## src/rtl/fp_mask.sv

```systemverilog
// fp_mask: front-end field extraction for the binary32 FP adder.
// Splits operands A and B into sign/exponent/mantissa fields, builds the
// hidden-bit significand, classifies each operand, and compares the
// magnitudes. Everything is captured in one register stage; the data
// registers load only on in_valid, and out_valid follows in_valid.
module fp_mask (
  input  logic        clk,
  input  logic        rst_n,
  input  logic        in_valid,
  input  logic [31:0] a,
  input  logic [31:0] b,
  output logic        out_valid,
  output logic        sign_a,
  output logic        sign_b,
  output logic [7:0]  exponent_a,
  output logic [7:0]  exponent_b,
  output logic [22:0] mantissa_a,
  output logic [22:0] mantissa_b,
  output logic [23:0] signif_a,
  output logic [23:0] signif_b,
  output logic        zero_a,
  output logic        denorm_a,
  output logic        inf_a,
  output logic        nan_a,
  output logic        zero_b,
  output logic        denorm_b,
  output logic        inf_b,
  output logic        nan_b,
  output logic        a_mag_ge_b
);

  // Per-operand decoded view; one register of this type per operand.
  typedef struct packed {
    logic        sign;
    logic [7:0]  exponent;
    logic [22:0] mantissa;
    logic [23:0] signif;
    logic        zero;
    logic        denorm;
    logic        inf;
    logic        nan;
  } fields_t;

  // Pure bit slicing plus class decode; no bias removal or normalisation.
  function automatic fields_t split(input logic [31:0] x);
    fields_t f;
    logic    e_zero;
    logic    e_ones;
    logic    m_zero;
    e_zero     = (x[30:23] == 8'h00);
    e_ones     = (x[30:23] == 8'hFF);
    m_zero     = (x[22:0] == 23'd0);
    f.sign     = x[31];
    f.exponent = x[30:23];
    f.mantissa = x[22:0];
    // Hidden bit is set for normals, inf and NaN alike.
    f.signif   = {~e_zero, x[22:0]};
    f.zero     = e_zero & m_zero;
    f.denorm   = e_zero & ~m_zero;
    f.inf      = e_ones & m_zero;
    f.nan      = e_ones & ~m_zero;
    return f;
  endfunction

  fields_t next_a;
  fields_t next_b;
  logic    next_ge;
  fields_t reg_a;
  fields_t reg_b;
  logic    reg_ge;
  logic    reg_valid;

  // Decode the incoming pair ahead of the capture register.
  // NOTE: every always_comb output is assigned on every path, so no latch is inferred.
  always_comb begin
    next_a  = split(a);
    next_b  = split(b);
    // Sign bit excluded; +0/-0 and equal magnitudes compare as >=.
    next_ge = (a[30:0] >= b[30:0]);
  end

  // Capture register: valid tracks in_valid every edge, data loads on in_valid.
  // NOTE: sequential state uses non-blocking assignments so all registers update together.
  always_ff @(posedge clk or negedge rst_n) begin
    if (!rst_n) begin
      reg_valid <= 1'b0;
      reg_a     <= '0;
      reg_b     <= '0;
      reg_ge    <= 1'b0;
    end else begin
      reg_valid <= in_valid;
      if (in_valid) begin
        reg_a  <= next_a;
        reg_b  <= next_b;
        reg_ge <= next_ge;
      end
    end
  end

  assign out_valid  = reg_valid;
  assign sign_a     = reg_a.sign;
  assign exponent_a = reg_a.exponent;
  assign mantissa_a = reg_a.mantissa;
  assign signif_a   = reg_a.signif;
  assign zero_a     = reg_a.zero;
  assign denorm_a   = reg_a.denorm;
  assign inf_a      = reg_a.inf;
  assign nan_a      = reg_a.nan;
  assign sign_b     = reg_b.sign;
  assign exponent_b = reg_b.exponent;
  assign mantissa_b = reg_b.mantissa;
  assign signif_b   = reg_b.signif;
  assign zero_b     = reg_b.zero;
  assign denorm_b   = reg_b.denorm;
  assign inf_b      = reg_b.inf;
  assign nan_b      = reg_b.nan;
  assign a_mag_ge_b = reg_ge;

endmodule

```

## config.mk

```make
export PLATFORM = asap7
export DESIGN_NAME = fp_mask
export DESIGN_NICKNAME = d
export VERILOG_FILES = /design/src/rtl/fp_mask.sv
export SDC_FILE = /design/constraint.sdc
export NUM_CORES = 1
export LEC_CHECK = 0
export ABC_AREA = 1
export BUFFER_PORTS_ARGS = -buffer_cell BUFx2_ASAP7_75t_R
export CAP_MARGIN = 15
export CORE_ASPECT_RATIO = 1.1
export CORE_MARGIN = 1
export CORE_UTILIZATION = 55
export CORNER = BC
export DETAILED_ROUTE_END_ITERATION = 6
export GPL_ROUTABILITY_DRIVEN = 0
export MAX_ROUTING_LAYER = M5
export PLACE_DENSITY_LB_ADDON = 0.12
export SYNTH_ARGS = -nofsm -noshare
export SYNTH_HDL_FRONTEND = slang
export SYNTH_SLANG_ARGS = --single-unit
```

## constraint.sdc

```tcl
# times in ps, capacitances in fF
create_clock -name clk -period 355 [get_ports clk]
set_input_delay 17.75 -clock clk [delete_from_list [all_inputs] [get_ports clk]]
set_output_delay 17.75 -clock clk [all_outputs]
set_load 2 [all_outputs]
```

==> results of run 1 <==
==> layout by cell type (no fill, tap or decap), types with 4 or more instances in the layout <==
| master | instances |
|---|---|
| INVx1 | 121 |
| OAI21x1 | 19 |
| AO21x1 | 64 |
| AOI21x1 | 12 |
| OA21x2 | 4 |
| NAND2x1 | 50 |
| DFFASRHQNx1 | 76 |
| XOR2x2 | 10 |
| XNOR2x2 | 17 |
| TIEHIx1 | 76 |
| NOR2x1 | 99 |
| OR4x1 | 10 |
| AND3x1 | 5 |
| BUFx2 | 296 |
| BUFx4 | 9 |
==> what timing repair did <==
item | 4_1_cts | 5_1_grt
hold buffers | 100 | 8
hold endpoints to repair | 140 | 8
setup endpoints to repair | 0 | 0
gates resized for setup | 0 | 0
==> final timing paths <==
check | endpoint | slack [ps] | depth (start not counted) | startpoint
setup / recovery | a_mag_ge_b | 177 | 6 | in_valid
hold / removal | mantissa_a[20] | 0.6 | 3 | a[20]
setup reg to reg | a_mag_ge_b | 265 | 3 | a_mag_ge_b
hold reg to reg | inf_b | 40 | 1 | inf_b
max in group asynchronous | mantissa_a[2] | 294 | 4 | rst_n
min in group asynchronous | nan_a | 2 | 4 | rst_n
==> flip-flops by register name, indices dropped and copies added, names as in the netlist <==
name	count
denorm_b	1
sign_b	1
exponent_b	8
inf_a	1
out_valid	1
zero_a	1
exponent_a	8
mantissa_a	22
nan_b	1
signif_b	2
sign_a	1
nan_a	1
mantissa_b	22
denorm_a	1
a_mag_ge_b	1
zero_b	1
signif_a	2
inf_b	1
==> power groups by stage <==
stage | registers (mW) | clock network (mW) | logic (mW)
floorplan | 0.298 | 0 | 0.172
global placement | 0.300 | 0 | 0.246
detailed placement | 0.300 | 0 | 0.249
CTS | 0.294 | 0.222 | 0.274
global route | 0.296 | 0.232 | 0.290
finish | 0.295 | 0.221 | 0.277
==> critical path: stages <==
cell,delay (ps)
BUFx2,10
BUFx2,12
BUFx3,40
BUFx3,59
NOR2x1,27
AOI21x1,13
==> routing by layer <==
layer / wire [µm] / track usage [%]
M2: 533 / 23.2
M3: 873 / 24.9
M4: 166 / 2.78
M5: 101 / 5.11
M6: 0 / -
M7: 0 / -
==> area by class of cell <==
cell class                      instances  area (µm²)  share of cell area (%)
Timing Repair Buffer                  299        21.9                    23.3
Clock inverter                          3       0.233                   0.248
Tap cell                               86        2.51                    2.66
Inverter                              123        5.42                    5.75
Sequential cell                        76        28.8                    30.6
Multi-Input combinational cell        307        30.5                    32.4
Tie cell                               76        3.32                    3.53
Clock buffer                           13        1.52                    1.61
==> kinds of logic after synthesis <==
group / count (synthesis) / synth area share (%)
XOR/XNOR: 27 / 6.22
other: 1 / 0.0629
AND/OR/NAND/NOR: 179 / 23.4
buffers and inverters: 185 / 14.7
flip-flops: 76 / 41.4
AO/OA/AOI/OAI: 101 / 14.2
==> per-stage QoR <==
stage                     instance area, µm²  power, mW  worst slack, ps  std cells  hold slack (ps)
after floorplan                         72.9      0.469              226        644            0.847
after global placement                  84.6      0.547              169        859             31.6
after detailed placement                84.6      0.550              164        859             32.4
after CTS                               93.7      0.790              200        975           0.0596
after global routing                    94.2      0.817              177        983           -0.434
final                                   94.2      0.793              177        983            0.586
==> impl_results.md, run 1 <==
* Status: finished clean
* I/O Buffers at between 150 and 200
* Pleak at 45.1 nW
* Post-Syn Area at 69.6 µm²
* HPWL Detailed at 1240 µm
* Share of the yosys chip area belonging to registers at roughly two fifths
* Residual DRC at 0
* TNS Setup at 0 ps
* Area leader, netlist: DFFASRHQNx1
* Fin. Hold Viols at 0
* Nets at 959
* Num ports at 189
* Post-route ant nets at 0
* Unique masters post-synth at 28
* Slew margin rel. at between 40% and 50%
* Seq pwr share at between 30% and 40%
* Share of the synthesized area in the top cell type at 41.4%
* Vias per cell at 5.90
* Critical Path RT at 387 ps
* TritonCTS clock tree: built
* Max Clock Skew at 0 ps
* Vias in the first global route at 5689
* Clock Latency Late Sink at about 46 ps
* Fin crit share at 50.0%
* Synthesized area per cell at roughly 0.12 µm²
* Die width at 12.7 µm
* Max FO, Critical Path at between 50 and 60
* Internal power at roughly 500 µW
* Die footprint at around 180 µm²
* Top_reg_cell synth: DFFASRHQNx1
* Max clock buf depth at 2
* CP endpoint kind: flop
* Post-CTS setup buffer count at 0
* Largest net degree at the start of global routing at 77
* Worst EP arrival at 210 ps
* Max-cap violation count at 0
* Sw frac at 35.5%
* Unrepaired setup endpoints after global routing: false
* Pre-Repair DR Iteration Count at 4
* Setup CP Type: in2reg
* Power per cell area at 8410 nW/µm²
* Top-count cell post-synth: INVx1
* Die Y at 13.8 µm
* Combinational share of power at 34.9%
* Psw at 282 µW
* Number of diodes at 0
* Fin. max-slew vios at 0
* Detailed Route WL at 1680 µm
* H-Tree Depth at 3
* Worst slew pin tran at ~170 ps
* First-pass GRT wire length at 2660 µm
* Max Clk Rate at 5630 MHz
* Clock power share at ~28%
* Gr usage total at between 10% and 20%
* Drt wl/cell at 1.70 µm
* Synth warn at 1
* Layout cell share with drive strength beyond 1 at 39.5%
* GRT overflow at 0
* CORE AREA at 124 µm²
* Reg clk slew, reported paths at 18 ps
* Clock sinks at 76
* Via count of the routed design at 5801
* Area Growth Syn to Fin at 35.5%
* # fillers at 609
* Startpoint types: input pin
* Post-layout min period at 178 ps
* Final setup viols at 0
* Initial Util at 56.0%
* Row count at between 40 and 50
* Peak VDD IR at around 5.3 mV
* Clock Tree Root: BUFx4
* Flops & latches, synth at 76
* Final core utilization at between 70% and 80%
* Synth area leaders: DFFASRHQNx1, NOR2x1, AO21x1
* Iter 0 DRT Violations at 121
* Total clock buffers created by CTS at 9
* Post-synth ARST share at 100%
* Gate Count Post-Synth at 569
* Synth cell count leaders: INVx1, NOR2x1, DFFASRHQNx1
* Class of the worst hold path: in2reg
Power figures use the tool's default switching activity.
==> run 2, diff against run 1 <==
--- a/config.mk
+++ b/config.mk
@@ -10,7 +10,7 @@
 export CAP_MARGIN = 15
 export CORE_ASPECT_RATIO = 1.1
 export CORE_MARGIN = 1
-export CORE_UTILIZATION = 55
+export CORE_UTILIZATION = 47
 export CORNER = BC
 export DETAILED_ROUTE_END_ITERATION = 6
 export GPL_ROUTABILITY_DRIVEN = 0
==> constraint.sdc (replaced) <==
# times in ps, capacitances in fF
create_clock -name clk -period 150 [get_ports clk]
set_input_delay 7.5 -clock clk [delete_from_list [all_inputs] [get_ports clk]]
set_output_delay 7.5 -clock clk [all_outputs]
set_load 2 [all_outputs]
==> run 2 against run 1 <==
  * Flip-flop and latch count did not move
  * Clock power rose by 130%
  * Power rose by 140%
  * Final cell count rose by 6.6%
  * Wire length rose by 3.3%
  * Die area rose by 14%
  * Non-clock buffer count rose by 59
  * Critical path type is now reg2out
  * Setup slack got worse by 160 ps
  * Core utilization fell by 6.9 points
  * Critical path depth fell by 4
  * First-iteration DRC count rose by 0.83%
  * Sequential share of layout area fell by 1.5 points
==> impl_results.md, run 2 (synthesis gave the netlist of run 1 again) <==
* Power per cell area at 19200 nW/µm²
* Worst Slack Setup Final at roughly 16 ps
* Slew margin rel. at between 50% and 60%
* TNS Setup at 0 ps
* Resized cells post-CTS at 0
* Seq pwr share at 36.6%
* Area Growth Syn to Fin at 42.3%
* Clock Latency Late Sink at about 47 ps
* Drt wl/cell at 1.65 µm
* Detailed Route WL at approximately 1700 µm
* Post-layout min period at around 130 ps
* Clock power share at 26.4%
* Top sig layer: M5
* Sw frac at 35.5%
* HPWL Detailed at 1280 µm
* Post-route ant nets at 0
* Post-CTS Hold Buffers at 157
* Initial Util at just under 50%
* DRT M2 WL at 589 µm
* Peak VDD IR at around 6.6 mV
* Most common cell after layout, fill and taps aside: BUFx2
* Fin. max-slew vios at 0
* Worst slack, placed at 18.6 ps
* Placed cells at 871
* Startpoint types: flop
* Die width at 13.6 µm
* Max-cap violation count at 0
* Placed instance area at 85.6 µm²
* Via count of the routed design at between 6000 and 7000
* CORE AREA at 144 µm²
* Largest stage delay, worst path at ~47 ps
* Fin. Hold Viols at 0
* Nets at 1018
* Final instance area at 99.0 µm²
* Total clock buffers created by CTS at 9
* GRT overflow at 0
* Number of diodes at 0
* Max Clock Skew at 0 ps
* WL M3 at between 800 and 900 µm
* Max clock buf depth at 2
* Clock sinks at 76
* TritonCTS clock tree: built
* Residual DRC at 0
* Class of the worst hold path: in2reg
* Max FO, Critical Path at 2
* Gr usage total at between 10% and 20%
* H-Tree Depth at 3
* I/O Buffers at between 150 and 200
* Fin crit share at 89.2%
* Status: finished clean
* Setup CP Type: reg2out
* Layout cell share with drive strength beyond 1 at around 43%
* Final setup viols at 0
* Die footprint at 201 µm²
* First-pass GRT wire length at between 2000 and 3000 µm
* Largest net degree at the start of global routing at 58
* Worst path slowest cell: DFFASRHQNx1
* M4 routed WL at 167 µm
* Worst-path cell chain: INVx1, BUFx2
* Row count at 46
* Pwr Total at 1.90 mW
* Max Clk Rate at 7480 MHz
* Pre-Repair DR Iteration Count at 3
* Pleak at 48.0 nW
* Die Y at 14.8 µm
* Unrepaired setup endpoints after global routing: false
* Most frequent cells in the layout: BUFx2, INVx1, NOR2x1
* Combinational share of power at 37.0%
* Hold Slack at 2.26 ps
* Worst slew pin tran at around 160 ps
* CP endpoint kind: output port
* Clock Tree Root: BUFx4
* Worst EP arrival at roughly 130 ps
* Critical Path RT at 143 ps
* Reg clk slew, reported paths at between 15 and 20 ps
* Vias in the first global route at ~5900
* Final core utilization at 69.0%
* Num ports at roughly 190
* Iter 0 DRT Violations at 122
* Internal power at roughly 1.2 mW
* Vias per cell at 5.74
* Post-CTS setup buffer count at 0
* Fin cells at 1048
* Psw at roughly 670 µW
[run 2: cell count changes in the layout (fill, tap and decap cells not counted), sizes merged]
| cell | before | now |
|---|---|---|
| BUF | 312 | 371 |
[run 2: metal layers]
| layer | global-route usage (%) | vias to the layer above |
|---|---|---|
| M6 | - | 0 |
| M3 | 22.2 | 394 |
| M7 | - | - |
| M1 | - | 2358 |
| M5 | 4.99 | 0 |
| M4 | 2.90 | 111 |
| M2 | 21.9 | 3149 |
[run 2: final cells by class]
cell class	instances	area (µm²)
clock inverters	3	0.248
repair buffers	358	26.6
inverters	123	5.42
multi-input cells	307	30.5
clock buffers	13	1.41
well taps	92	2.68
tie cells	76	3.32
flip-flops and latches	76	28.8
fillers	771	44.5
[run 2: critical path: cells and delay by family (launching register included)]
family                 cells  cell delay [ps]
buffers and inverters      2               31
DFF                        1               47
[run 2: final timing paths]
kind                           startpoint        endpoint  slack, ps  cells past startpoint
setup / recovery           mantissa_a[21]  mantissa_a[21]         16                      2
hold / removal                      a[20]  mantissa_a[20]          2                      4
setup reg to reg            mantissa_a[1]   mantissa_a[1]         52                      3
hold reg to reg                     inf_b           inf_b         41                      1
max in group asynchronous           rst_n   exponent_a[5]        113                      5
min in group asynchronous           rst_n   mantissa_a[4]          9                      5
[run 2: power groups by stage]
stage | registers, mW | logic (mW) | clock network (mW)
floorplan | 0.705 | 0.406 | 0
global placement | 0.709 | 0.595 | 0
detailed placement | 0.710 | 0.599 | 0
CTS | 0.695 | 0.699 | 0.510
global route | 0.698 | 0.735 | 0.532
finish | 0.695 | 0.702 | 0.501
